`src/rtl/reg_share_arbiter.sv`:
```
// -----------------------------------------------------------------------------
// reg_share_arbiter
//
// Purpose:
//   This block shares one WIDTH-bit register bank between NREQ requesters.
//   The bank is a plain D flip-flop bank with no enable, so this block drives
//   its D input on every cycle. When nobody writes, D is fed back from Q.
//   When the current owner writes, D takes that owner's data.
//   Ownership is decided by a round-robin arbiter. Each ownership lasts at
//   most MAX_HOLD cycles, so one requester cannot starve the others.
//
// Ports:
//   clk      in   system clock, rising edge
//   reset    in   asynchronous reset, active low (0 = reset)
//   req      in   NREQ        per-requester ownership request (level)
//   wr       in   NREQ        per-requester write strobe (owner only, GRANT only)
//   wdata    in   NREQ*WIDTH  requester i data at [i*WIDTH +: WIDTH]
//   reg_q    in   WIDTH       register bank Q
//   reg_d    out  WIDTH       register bank D (combinational)
//   gnt      out  NREQ        one-hot grant (registered)
//   busy     out  1           high while an ownership is active (registered)
//   timeout  out  1           one-cycle pulse after a forced release (registered)
// -----------------------------------------------------------------------------
module reg_share_arbiter #(
    parameter int NREQ     = 4,
    parameter int WIDTH    = 4,
    parameter int MAX_HOLD = 8
) (
    input  logic                    clk,
    input  logic                    reset,
    input  logic [NREQ-1:0]         req,
    input  logic [NREQ-1:0]         wr,
    input  logic [NREQ*WIDTH-1:0]   wdata,
    input  logic [WIDTH-1:0]        reg_q,
    output logic [WIDTH-1:0]        reg_d,
    output logic [NREQ-1:0]         gnt,
    output logic                    busy,
    output logic                    timeout
);

    localparam int OW = (NREQ > 1) ? $clog2(NREQ) : 1;
    localparam int HW = $clog2(MAX_HOLD + 1);

    typedef enum logic {
        ST_IDLE  = 1'b0,
        ST_GRANT = 1'b1
    } state_t;

    state_t              state_q;
    logic [OW-1:0]       owner_q;
    logic [OW-1:0]       ptr_q;
    logic [HW-1:0]       hold_cnt_q;
    logic [NREQ-1:0]     gnt_q;
    logic                busy_q;
    logic                timeout_q;

    logic                sel_valid;
    logic [OW-1:0]       sel_idx;
    logic [NREQ-1:0]     sel_onehot;

    // Split the flat write-data bus into one slice per requester.
    logic [WIDTH-1:0]    wdata_arr [NREQ];

    generate
        for (genvar gi = 0; gi < NREQ; gi++) begin : g_wdata_split
            assign wdata_arr[gi] = wdata[gi*WIDTH +: WIDTH];
        end
    endgenerate

    // Round-robin search. It starts one position after the last owner.
    // The loop walks from the farthest candidate to the nearest one.
    // Because each hit overwrites the previous one, the last hit kept is the
    // first set bit in rotation order. This avoids an early exit from the loop.
    always_comb begin
        sel_valid = 1'b0;
        sel_idx   = '0;
        for (int k = NREQ; k >= 1; k--) begin
            if (req[(int'(ptr_q) + k) % NREQ]) begin
                sel_valid = 1'b1;
                sel_idx   = OW'((int'(ptr_q) + k) % NREQ);
            end
        end
    end

    assign sel_onehot = {{(NREQ-1){1'b0}}, 1'b1} << sel_idx;

    // Arbitration FSM. All of its outputs are registered.
    // A release always lands in IDLE. That gives at least one cycle with
    // gnt=0 before the next grant, even when the same requester asks again.
    always_ff @(posedge clk or negedge reset) begin
        if (!reset) begin
            state_q    <= ST_IDLE;
            owner_q    <= '0;
            ptr_q      <= OW'(NREQ - 1);
            hold_cnt_q <= '0;
            gnt_q      <= '0;
            busy_q     <= 1'b0;
            timeout_q  <= 1'b0;
        end else begin
            case (state_q)
                ST_IDLE: begin
                    timeout_q <= 1'b0;
                    if (sel_valid) begin
                        state_q    <= ST_GRANT;
                        owner_q    <= sel_idx;
                        ptr_q      <= sel_idx;
                        hold_cnt_q <= HW'(1);
                        gnt_q      <= sel_onehot;
                        busy_q     <= 1'b1;
                    end else begin
                        gnt_q      <= '0;
                        busy_q     <= 1'b0;
                    end
                end

                ST_GRANT: begin
                    if (!req[owner_q]) begin
                        // Voluntary release.
                        state_q    <= ST_IDLE;
                        gnt_q      <= '0;
                        busy_q     <= 1'b0;
                        hold_cnt_q <= '0;
                        timeout_q  <= 1'b0;
                    end else if (hold_cnt_q == HW'(MAX_HOLD)) begin
                        // The owner still requests, but its hold budget is spent.
                        state_q    <= ST_IDLE;
                        gnt_q      <= '0;
                        busy_q     <= 1'b0;
                        hold_cnt_q <= '0;
                        timeout_q  <= 1'b1;
                    end else begin
                        hold_cnt_q <= hold_cnt_q + HW'(1);
                        timeout_q  <= 1'b0;
                    end
                end

                default: begin
                    state_q    <= ST_IDLE;
                    gnt_q      <= '0;
                    busy_q     <= 1'b0;
                    hold_cnt_q <= '0;
                    timeout_q  <= 1'b0;
                end
            endcase
        end
    end

    // Write path. A write is taken only from the owner while in GRANT.
    // This includes the owner's final cycle. In every other case the bank
    // simply keeps its current value.
    always_comb begin
        reg_d = reg_q;
        if ((state_q == ST_GRANT) && wr[owner_q]) begin
            reg_d = wdata_arr[owner_q];
        end
    end

    assign gnt     = gnt_q;
    assign busy    = busy_q;
    assign timeout = timeout_q;

endmodule

```
`config.mk`:
```
export PLATFORM = ihp-sg13g2
export DESIGN_NAME = reg_share_arbiter
export DESIGN_NICKNAME = d
export VERILOG_FILES = /design/src/rtl/reg_share_arbiter.sv
export SDC_FILE = /design/constraint.sdc
export NUM_CORES = 1
export LEC_CHECK = 0
export ABC_CLOCK_PERIOD_IN_PS = 1900
export BUFFER_PORTS_ARGS = -buffer_cell sg13g2_buf_2
export CORE_AREA = 22 22 85 88
export CTS_BUF_LIST = sg13g2_buf_4 sg13g2_buf_8
export CTS_CLUSTER_SIZE = 4
export DETAILED_ROUTE_END_ITERATION = 16
export DIE_AREA = 0 0 107 110
export GPL_TIMING_DRIVEN = 0
export MAX_ROUTING_LAYER = Metal4
export PLACE_DENSITY_LB_ADDON = 0.1
export SLEW_MARGIN = 0
export SYNTH_ARGS = -nofsm -noshare
export SYNTH_HDL_FRONTEND = slang
export SYNTH_SLANG_ARGS = --single-unit
```
`constraint.sdc`:
```
create_clock -name clk -period 1.9 [get_ports clk]
set_clock_uncertainty 0.15 [all_clocks]
set_input_delay 0.38 -clock clk [delete_from_list [all_inputs] [get_ports clk]]
set_output_delay 0.38 -clock clk [all_outputs]
set_load 0.02 [all_outputs]
```
Word level (Yosys, flattened, before mapping)
Cells that the tools add are included.
{ "word_totals": {"ff_bits": 15, "inputBits": 30, "out_inout_bits": 10} }
{ "classes": {"add_sub_neg": 5, "order_cmp": 6, "n_eq_ne": 3, "shifts": 1, "muxes": 46, "bitwise": 6, "n_reduce_logical": 6} }
{ "op_table": {"columns": ["op", "n"], "rows": [
  ["$mux W4", 9],
  ["$mux W1", 21],
  ["$lt A3 B4 Y1 const B", 4],
  ["$pmux W4 S2", 2],
  ["$bmux W1 S2", 6],
  ["$bmux W4 S2", 1],
  ["$mux W2", 4],
  ["$reduce_or A2 Y1", 4],
  ["$pmux W1 S2", 3],
  ["$add A2 B1 Y2 const B", 2],
  ["$add A2 B2 Y2 const B", 2],
  ["$add A4 B1 Y4 const B", 1],
  ["$and A1 B1 Y1 const A", 4],
  ["$eq A4 B4 Y1 const B", 1],
  ["$shl A1 B2 Y4 const A", 1],
  ["$ge A3 B3 Y1 const B", 1],
  ["$lt A2 B3 Y1 const B", 1],
  ["$ne A3 B2 Y1 const B", 1],
  ["$not A2 Y3", 1],
  ["$ne A2 B2 Y1 const B", 1],
  ["$reduce_and A2 Y1", 1],
  ["$logic_and A1 B1 Y1", 1],
  ["$not A1 Y1", 1]
]} }

Logic depth before layout (Yosys ltp)
Gate-level depths: netlist of the first run.
{ "depth": {"word_depth": 13, "depth_mapped": 6, "ltp_nobuf": 4} }

Worst setup path after synthesis of the first run
Ideal clock, no wire load.
{ "synth_timing": {"path_kind": "input-to-output", "from": "input port wr[3]", "to": "output port reg_d[0]", "arrival_ps": 871, "required_time_ps": 1370, "path_slack_ps": 499, "cell_stages": 3, "n_path_buf": 0, "path_cell_list": "mux4_1 > nand2_1 > mux2_1"} }
{ "synth_between": {"elab_chain_cells": 4} }
{ "synth_rtl": {"columns": ["item", "line", "text"], "rows": [
  ["start, declared", "32", "input logic [NREQ-1:0] wr,"],
  ["$bmux W1 S2", "153", "if ((state_q == ST_GRANT) && wr[owner_q]) begin"],
  ["$mux W1 (implied by the code)", "153", null],
  ["$logic_and A1 B1 Y1", "153", null],
  ["$mux W4", "153", null],
  ["end, declared", "35", "output logic [WIDTH-1:0] reg_d,"]
]} }
No other way between the ends. The select of a mux whose other input is x is not followed.

Worst setup path after layout of the first run
{ "layout_timing": {"from": "register owner_q[0]", "to": "output port reg_d[1]"} }
{ "layout_between": {"elab_chain_cells": 5} }
{ "layout_rtl": {"columns": ["item", "line", "text"], "rows": [
  ["start, declared", "50", "logic [OW-1:0] owner_q;"],
  ["start signal, assigned", "105", "owner_q <= sel_idx;"],
  ["$not A2 Y3 (implied by the code)", "154", "reg_d = wdata_arr[owner_q];"],
  ["$bmux W4 S2", "154", null],
  ["$mux W4 (implied by the code) (2 in series)", "154", null],
  ["$mux W4 (*)", "153", null]
]} }
Mark *: on every way between the ends. The rest lies on a longest branch, timed or not. The select of a mux whose other input is x is not followed.

==> flow_metrics.env, run 1 <==
export IMPL_ys_seq_area_share_pct=40.6
export IMPL_final_worst_path_period_share_pct=85.1
export IMPL_yosys_cell_types_count=28
export IMPL_area_growth_pct=25.9
export IMPL_core_region_area_um2=4040
export IMPL_overall_track_demand_over_capacity_in_global_routing_pct=6.86
export IMPL_routed_via_count=910
export IMPL_gp_congestion=0.654
export IMPL_holdBufCountCts=0
export IMPL_post_cts_resized_instances=0
export IMPL_ys_ff_latch=15
export IMPL_cts_tree="built"
export IMPL_route_metal3_wl_um=1840
export IMPL_tap_cells=0
export IMPL_dieHeight_um=110
export IMPL_clkLatencyLatePin_ns=0.18
export IMPL_dr_first_iter_drc_count=61
export IMPL_cts_buffers=5
export IMPL_worst_path_largest_cell_delay_ns=0.22
export IMPL_yosys_warning_count=1
export IMPL_root_buffer="sg13g2_buf_4"
export IMPL_metal2_length_um=1870
export IMPL_final_max_slew_viol_count=0
export IMPL_drv_fanout=0
export IMPL_maxClockFrequency_mhz=618
export IMPL_synthesized_net_count=133
export IMPL_initial_core_utilization_pct=44.8
export IMPL_timing_critical_path_fanout_max=8
export IMPL_worst_r2r_endpoint="hold_cnt_q[2]$_DFFE_PN0P_"
export IMPL_synthTopCellsByArea="sg13g2_dfrbpq_1 (41%), sg13g2_mux4_1 (11%), sg13g2_mux2_1 (6.0%)"
export IMPL_row_count=17
export IMPL_timing_critical_path_arrival_ns=1.09
export IMPL_route_final_wire_length_um=3850
export IMPL_average_routed_wire_per_standard_cell_um=25.1
export IMPL_cts_reportedPaths_clkPinSlew_ns=0.03
export IMPL_holdWs_ns=0.146
export IMPL_hpwl_um=3180
export IMPL_crit_end="reg_d[1]"
export IMPL_ant_nets=0
export IMPL_antenna_found_initial=0
export IMPL_grt_setup_unrepaired="false"
export IMPL_hold_path_class="reg2reg"
export IMPL_rrSetupSlack_ns=0.50
export IMPL_cell_taking_the_most_area_after_synthesis="sg13g2_dfrbpq_1"
export IMPL_leading_cell_type_in_the_layout_fill_and_taps_excluded="sg13g2_buf_2"
export IMPL_post_route_cells_drive_above_1_share_pct=34.6
export IMPL_run_status="finished clean"
export IMPL_stdcell_count=153
export IMPL_fin_crit_ns=1.62
export IMPL_netlist_area_leader_share_pct=40.6
export IMPL_setup_tns_final_ns=0
export IMPL_number_of_standard_cells_after_synthesis=103
export IMPL_syn_cell_area_um2=1810
export IMPL_post_layout_total_power_mw=1.49
export IMPL_layout_cells_most_common_list="sg13g2_buf_2 (40), sg13g2_dfrbpq_1 (15), sg13g2_o21ai_1 (10)"
export IMPL_r2r_start="state_q$_DFF_PN0_"
export IMPL_cp_required_ns=1.37
export IMPL_crit_start="owner_q[0]$_DFFE_PN0P_"
export IMPL_hold_viol_final=0
export IMPL_grt_start_max_net_pins=9
export IMPL_die_area_um2=11800
export IMPL_cp_end_kind="output port"
export IMPL_crit_path_start_kind="flop"
export IMPL_transition_time_at_the_pin_with_the_least_slew_margin_ns=0.369
export IMPL_detailroute_wirelength_metal4_um=136
export IMPL_cap_violations=0
export IMPL_drt_drc_violations_left=0
export IMPL_cell_count_post_placement=147
export IMPL_clock_tree_buffer_depth=2
export IMPL_r2r_cells=8
export IMPL_crit_chain="buf_8 > mux4_1 > nand2_1 > mux2_1 > buf_2"
export IMPL_total_gr_overflow=0
export IMPL_post_cts_setup_buffer_count=0
export IMPL_grt_first_pass_wirelength_um=6160
export IMPL_vdd_drop_max_mv=3.01
export IMPL_setup_viol=0
export IMPL_numPortBuffers=39
export IMPL_htree_num_levels=2
export IMPL_die_w_um=107
export IMPL_io_pins=40
export IMPL_design_final_nets=184
export IMPL_via_count_of_the_first_global_routing_pass=962
export IMPL_detail_route_first_pass_iterations=4
export IMPL_critPathKind="reg2out"
export IMPL_insertedDiodeCount=0
export IMPL_critical_path_slowest_cell="sg13g2_mux4_1"
export IMPL_synth_avg_cell_area_um2=17.6
export IMPL_vias_per_cell=5.95
export IMPL_maxUsedRoutingLayer="Metal4"
export IMPL_leakage_component_of_the_power_nw=127
export IMPL_relSlewSlack_pct=85.3
export IMPL_power_per_cell_area_nw_per_um2=653
export IMPL_clock_sinks=15
## flip-flops by register name (all words and copies together), names as in the netlist
register,cells
timeout,1
owner_q,2
ptr_q,2
hold_cnt_q,4
busy,1
state_q,1
gnt,4
## worst max-delay path, delay by kind of cell, from the launching register on
| family | cells | cell delay (ns) |
|---|---|---|
| muxes | 2 | 0.41 |
| buffers and inverters | 2 | 0.20 |
| DFF | 1 | 0.19 |
| and+or+nand+nor | 1 | 0.11 |
## where the power goes
part	internal, mW	total, mW	switching, mW
registers	0.587	0.637	0.0495
clock network	0.0978	0.172	0.0737
logic	0.377	0.678	0.301
## cells in the mapped netlist
library cell / count
sg13g2_nor2b_1: 3
sg13g2_buf_8: 2
sg13g2_nand2_1: 7
sg13g2_nor2_1: 5
sg13g2_nor2b_2: 1
sg13g2_a21oi_1: 5
sg13g2_buf_2: 1
sg13g2_dfrbpq_1: 15
sg13g2_nand3_1: 3
sg13g2_o21ai_1: 10
sg13g2_nor2_2: 1
sg13g2_nor4_1: 3
sg13g2_and2_1: 5
sg13g2_mux2_2: 2
sg13g2_a221oi_1: 2
sg13g2_mux4_1: 5
sg13g2_buf_1: 1
sg13g2_or4_1: 1
sg13g2_or2_1: 1
sg13g2_a21o_1: 5
sg13g2_a22oi_1: 2
sg13g2_mux2_1: 6
sg13g2_nand2b_2: 1
sg13g2_nor3_1: 2
sg13g2_inv_1: 7
sg13g2_nand3b_1: 4
sg13g2_nand2b_1: 2
sg13g2_buf_4: 1
## final cells by class
class / count / area [um2]
buffer: 5 / 78.0
clock inverter: 1 / 5.44
multi-input combinational: 76 / 958
clock buffer: 5 / 72.6
sequential: 15 / 735
fill: 219 / 1760
timing repair buffer: 44 / 390
inverter: 7 / 38.1
## stage by stage
| step | util, % | worst slack (ns) | instance area, um2 |
|---|---|---|---|
| after CTS | 56.4 | 0.270 | 2280 |
| after global routing | 56.4 | 0.176 | 2280 |
| after floorplan | - | 0.499 | 1810 |
| after detailed placement | 54.4 | 0.349 | 2200 |
| after global placement | 53.5 | 0.354 | 2160 |
| final | 56.4 | 0.283 | 2280 |
## cell families (layout without fill, tap and decap cells)
logic type | count (synthesis) | after routing | synth area share (%)
AOI/OAI and AO/OA | 24 | 24 | 13.8
DFF | 15 | 15 | 40.6
and+or+nand+nor | 39 | 39 | 20.4
muxes | 13 | 13 | 18.8
buffers and inverters | 12 | 62 | 6.42
## worst min path at each step
stage                              start                   endpoint  slack [ns]  cells after the start
4_1_cts                 busy$_DFFE_PN0P_           busy$_DFFE_PN0P_        0.15                      2
6_report                busy$_DFFE_PN0P_           busy$_DFFE_PN0P_        0.15                      2
2_1_floorplan  hold_cnt_q[3]$_DFFE_PN0P_  hold_cnt_q[3]$_DFFE_PN0P_        0.13                      2
3_3_place_gp            busy$_DFFE_PN0P_           busy$_DFFE_PN0P_        0.14                      2
3_5_place_dp          gnt[3]$_DFFE_PN0P_         gnt[3]$_DFFE_PN0P_        0.14                      2
5_1_grt                 busy$_DFFE_PN0P_           busy$_DFFE_PN0P_        0.17                      2
## layer usage
layer,vias up,GRT usage (%)
Metal1,490,-
Metal2,404,12.2
Metal3,16,8.03
Metal4,0,0
Metal5,-,-
Note: power is estimated with default switching activity, not from simulation.
==> inputs of run 2 (changes only) <==
Settings changed: REMOVE_ABC_BUFFERS set to 1.
==> run 2 against run 1 <==
Highest routed layer unchanged. Register-to-register slack improved by 0.03 ns. Power decreased by 4.4%. Critical path depth down 1. First-iteration DRC count fell by 48%.
==> flow_metrics.env, run 2 (same netlist as run 1, synthesis figures left out) <==
export IMPL_cp_required_ns=1.37
export IMPL_detailroute_wirelength_metal4_um=34
export IMPL_overall_track_demand_over_capacity_in_global_routing_pct=6.46
export IMPL_die_area_um2=11800
export IMPL_htree_num_levels=2
export IMPL_cap_violations=0
export IMPL_initial_core_utilization_pct=44.8
export IMPL_average_routed_wire_per_standard_cell_um=25.8
export IMPL_dieHeight_um=110
export IMPL_route_metal3_wl_um=1640
export IMPL_root_buffer="sg13g2_buf_4"
export IMPL_via_count_of_the_first_global_routing_pass=876
export IMPL_post_layout_total_power_mw=1.42
export IMPL_holdWs_ns=0.153
export IMPL_clock_sinks=15
export IMPL_crit_path_start_kind="flop"
export IMPL_detail_route_first_pass_iterations=4
export IMPL_numPortBuffers=39
export IMPL_design_final_nets=179
export IMPL_antenna_found_initial=0
export IMPL_tap_cells=0
export IMPL_setup_viol=0
export IMPL_core_region_area_um2=4040
export IMPL_area_growth_pct=21.6
export IMPL_layout_cells_most_common_list="sg13g2_buf_2 (39), sg13g2_dfrbpq_1 (15), sg13g2_o21ai_1 (10)"
export IMPL_transition_time_at_the_pin_with_the_least_slew_margin_ns=0.378
export IMPL_row_count=17
export IMPL_fill_cells=233
export IMPL_post_cts_resized_instances=0
export IMPL_ant_nets=0
export IMPL_grt_start_max_net_pins=9
export IMPL_final_max_slew_viol_count=0
export IMPL_drv_fanout=0
export IMPL_total_gr_overflow=0
export IMPL_drt_drc_violations_left=0
export IMPL_layout_area_seq_um2=735
export IMPL_critPathKind="reg2out"
export IMPL_leakage_component_of_the_power_nw=128
export IMPL_dr_first_iter_drc_count=32
export IMPL_cts_tree="built"
export IMPL_setup_tns_final_ns=0
export IMPL_grt_first_pass_wirelength_um=5670
export IMPL_grt_setup_unrepaired="false"
export IMPL_hold_viol_final=0
export IMPL_insertedDiodeCount=0
export IMPL_multiInputGateArea_um2=958
export IMPL_vias_per_cell=5.90
export IMPL_hpwl_um=3150
export IMPL_routed_via_count=873
export IMPL_metal2_length_um=2150
export IMPL_cp_end_kind="output port"
export IMPL_io_pins=40
export IMPL_clock_tree_buffer_depth=2
export IMPL_final_worst_path_period_share_pct=93.0
export IMPL_timing_critical_path_fanout_max=8
export IMPL_cts_reportedPaths_clkPinSlew_ns=0.03
export IMPL_holdBufCountCts=0
export IMPL_timing_critical_path_arrival_ns=1.24
export IMPL_run_status="finished clean"
export IMPL_post_cts_setup_buffer_count=0
export IMPL_power_per_cell_area_nw_per_um2=647
export IMPL_die_w_um=107
export IMPL_relSlewSlack_pct=84.9
export IMPL_fin_crit_ns=1.77
export IMPL_post_route_cells_drive_above_1_share_pct=33.1
export IMPL_gp_congestion=0.666
export IMPL_hold_path_class="reg2reg"
export IMPL_route_final_wire_length_um=3820
export IMPL_clkLatencyLatePin_ns=0.18
export IMPL_leading_cell_type_in_the_layout_fill_and_taps_excluded="sg13g2_buf_2"
export IMPL_cts_buffers=5
export IMPL_maxClockFrequency_mhz=566
export IMPL_vdd_drop_max_mv=3.41
-- run 2: cell count changes in the layout (fill, tap and decap cells not counted), sizes merged --
cell  previous run  this run
buf             54        49
-- run 2: layout make-up --
class                   count  area share (%)
clock buffers               5            3.30
multi-input cells          76            43.6
repair buffers             44            17.7
clock inverters             1           0.248
flip-flops and latches     15            33.4
inverters                   7            1.73
-- run 2: layer usage --
metal | part of all wire [%] | track usage [%] | vias to the layer above
Metal5 | 0 | - | -
Metal4 | 0.89 | 0 | 0
Metal2 | 56 | 12.5 | 374
Metal3 | 43 | 6.82 | 15
Metal1 | - | - | 484
-- run 2: worst paths after layout --
kind / from / to / slack (ns) / depth (start not counted)
worst max-delay path: owner_q[0]$_DFFE_PN0P_ / reg_d[3] / 0.13 / 4
worst min register to register: gnt[2]$_DFFE_PN0P_ / gnt[2]$_DFFE_PN0P_ / 0.15 / 2
max in group asynchronous: reset / gnt[1]$_DFFE_PN0P_ / 1.12 / 2
min in group asynchronous: reset / hold_cnt_q[3]$_DFFE_PN0P_ / 0.45 / 2
worst min-delay path: gnt[2]$_DFFE_PN0P_ / gnt[2]$_DFFE_PN0P_ / 0.15 / 2
worst max register to register: owner_q[1]$_DFFE_PN0P_ / hold_cnt_q[0]$_DFFE_PN0P_ / 0.53 / 5
-- run 2: metrics by stage --
stage / utilization (%) / instance area, um2 / worst slack, ns / std cells
finish: 54.4 / 2200 / 0.133 / 148
global route: 54.4 / 2200 / 0.0610 / 148
CTS: 54.4 / 2200 / 0.116 / 148
detailed placement: 52.5 / 2120 / 0.319 / 142
global placement: 51.6 / 2080 / 0.332 / 137
floorplan: - / 1730 / 0.457 / 98
-- run 2: power breakdown --
part	switching, mW	internal [mW]	total, mW
logic	0.249	0.325	0.574
registers	0.0897	0.588	0.677
clock network	0.0731	0.0977	0.171
-- run 2: worst max-delay path, cell delays in order, from the launching register on --
cell             delay, ns
sg13g2_dfrbpq_1       0.36
sg13g2_mux4_1         0.29
sg13g2_nand2_1        0.11
sg13g2_mux2_1         0.19
sg13g2_buf_2          0.10
==> inputs of run 3 (changes only) <==
Settings changed: PLACE_DENSITY set to 0.75, PLACE_DENSITY_LB_ADDON 0.1 to not set, REMOVE_ABC_BUFFERS 1 to not set.
==> run 3 against run 2 <==
Hold slack lost 0.0033 ns. Global-route usage is 0.65 points higher. Wire length up 6.5%. Fmax grew 9.8%. Non-clock buffer count rose by 5. Via count increased by 6.2%. Critical path type unchanged. Clock power barely moved.
==> flow_metrics.env, run 3 (same netlist as run 1, synthesis figures left out) <==
export IMPL_grt_first_pass_wirelength_um=6320
export IMPL_hold_viol_final=0
export IMPL_tap_cells=0
export IMPL_setup_tns_final_ns=0
export IMPL_setup_viol=0
export IMPL_post_cts_resized_instances=0
export IMPL_cts_buffers=5
export IMPL_power_combinational_fraction_pct=45.7
export IMPL_row_count=17
export IMPL_critPathBufInv=2
export IMPL_leakage_component_of_the_power_nw=124
export IMPL_relSlewSlack_pct=83.5
export IMPL_critPathTopFamily="multiplexers"
export IMPL_grt_start_max_net_pins=9
export IMPL_area_growth_pct=25.9
export IMPL_htree_num_levels=2
export IMPL_die_area_um2=11800
export IMPL_final_cell_area_um2=2280
export IMPL_clock_tree_buffer_depth=2
export IMPL_cp_required_ns=1.37
export IMPL_design_internal_power_mw=1.06
export IMPL_sw_frac_of_total_pct=28.8
export IMPL_route_final_wire_length_um=4070
export IMPL_initial_core_utilization_pct=44.8
export IMPL_cap_violations=0
export IMPL_hold_path_class="reg2reg"
export IMPL_multiInputGateArea_um2=958
export IMPL_maxClockFrequency_mhz=621
export IMPL_vias_per_cell=6.06
export IMPL_clkLatencyLatePin_ns=0.18
export IMPL_core_region_area_um2=4040
export IMPL_cts_reportedPaths_clkPinSlew_ns=0.03
export IMPL_critical_path_slowest_cell="sg13g2_mux4_1"
export IMPL_clock_sinks=15
export IMPL_post_cts_setup_buffer_count=0
export IMPL_power_per_cell_area_nw_per_um2=656
export IMPL_timing_critical_path_fanout_max=8
export IMPL_detail_route_first_pass_iterations=4
export IMPL_crit_chain="buf_8 > mux4_1 > nand2_1 > mux2_1 > buf_2"
export IMPL_placed_area_um2=2200
export IMPL_final_max_slew_viol_count=0
export IMPL_holdBufCountCts=0
export IMPL_leading_cell_type_in_the_layout_fill_and_taps_excluded="sg13g2_buf_2"
export IMPL_fin_crit_ns=1.61
export IMPL_cp_end_kind="output port"
export IMPL_insertedDiodeCount=0
export IMPL_holdWs_ns=0.150
export IMPL_via_count_of_the_first_global_routing_pass=935
export IMPL_antenna_found_initial=0
export IMPL_die_w_um=107
export IMPL_critPathKind="reg2out"
export IMPL_total_gr_overflow=0
export IMPL_final_worst_path_period_share_pct=84.7
export IMPL_io_pins=40
export IMPL_seq_power_share_pct=42.7
export IMPL_dr_first_iter_drc_count=52
export IMPL_drv_fanout=0
export IMPL_design_final_nets=184
export IMPL_hpwl_um=3290
export IMPL_total_switching_power_uw=431
export IMPL_vdd_drop_max_mv=4.42
export IMPL_power_clock_fraction_pct=11.5
export IMPL_layout_cells_most_common_list="sg13g2_buf_2 (40), sg13g2_dfrbpq_1 (15), sg13g2_o21ai_1 (10)"
export IMPL_overall_track_demand_over_capacity_in_global_routing_pct=7.11
export IMPL_numPortBuffers=39
export IMPL_worst_path_largest_cell_delay_ns=0.22
export IMPL_root_buffer="sg13g2_buf_4"
export IMPL_transition_time_at_the_pin_with_the_least_slew_margin_ns=0.413
export IMPL_layout_area_seq_um2=735
export IMPL_drt_drc_violations_left=0
export IMPL_timing_critical_path_arrival_ns=1.08
export IMPL_gp_congestion=0.603
export IMPL_fill_cells=228
export IMPL_run_status="finished clean"
export IMPL_post_route_cells_drive_above_1_share_pct=34.6
export IMPL_average_routed_wire_per_standard_cell_um=26.6
export IMPL_routed_via_count=927
export IMPL_grt_setup_unrepaired="false"
export IMPL_dieHeight_um=110
export IMPL_cts_tree="built"
export IMPL_ant_nets=0
export IMPL_crit_path_start_kind="flop"
-- run 3: routing by layer --
metal / wire length (um) / GRT usage [%] / vias up
Metal1: - / - / 488
Metal4: 131 / 0 / 0
Metal2: 2520 / 14.9 / 413
Metal5: 0 / - / -
Metal3: 1420 / 6.56 / 26
-- run 3: metrics by stage --
stage | setup WS (ns) | cells | total power, mW | utilization, %
6_report | 0.290 | 153 | 1.49 | 56.4
5_1_grt | 0.189 | 153 | 1.58 | 56.4
2_1_floorplan | 0.499 | 103 | 1.15 | -
3_3_place_gp | 0.372 | 142 | 1.29 | 53.5
3_5_place_dp | 0.352 | 147 | 1.33 | 54.4
4_1_cts | 0.270 | 153 | 1.50 | 56.4
-- run 3: cell type report --
| class | instances | share of cell area (%) |
|---|---|---|
| plain buffers | 5 | 3.43 |
| clock buffers | 5 | 3.19 |
| clock inverters | 1 | 0.239 |
| inverters | 7 | 1.67 |
| multi-input cells | 76 | 42.1 |
| flip-flops and latches | 15 | 32.3 |
| repair buffers | 44 | 17.1 |
-- run 3: path summary, 6_finish.rpt --
| path | from | depth (start not counted) | endpoint | slack [ns] |
|---|---|---|---|---|
| hold reg to reg | busy$_DFFE_PN0P_ | 2 | busy$_DFFE_PN0P_ | 0.15 |
| hold / removal | busy$_DFFE_PN0P_ | 2 | busy$_DFFE_PN0P_ | 0.15 |
| setup reg to reg | state_q$_DFF_PN0_ | 8 | hold_cnt_q[2]$_DFFE_PN0P_ | 0.51 |
| setup / recovery | owner_q[0]$_DFFE_PN0P_ | 5 | reg_d[0] | 0.29 |
| max in group asynchronous | reset | 3 | hold_cnt_q[3]$_DFFE_PN0P_ | 0.85 |
| min in group asynchronous | reset | 2 | ptr_q[1]$_DFFE_PN1P_ | 0.46 |
-- run 3: power by group through the flow --
stage	Sequential [mW]	Combinational [mW]	Clock, mW
6_report	0.638	0.683	0.172
5_1_grt	0.647	0.742	0.190
4_1_cts	0.639	0.688	0.176
3_5_place_dp	0.642	0.685	0
3_3_place_gp	0.639	0.656	0
2_1_floorplan	0.656	0.490	0
-- run 3: tightest hold or removal path, delay by kind of cell, from the launching register on --
family / cells / cell delay (ns)
buffers and inverters: 1 / 0.03
AO/OA/AOI/OAI: 1 / 0.05
flip-flops: 1 / 0.18
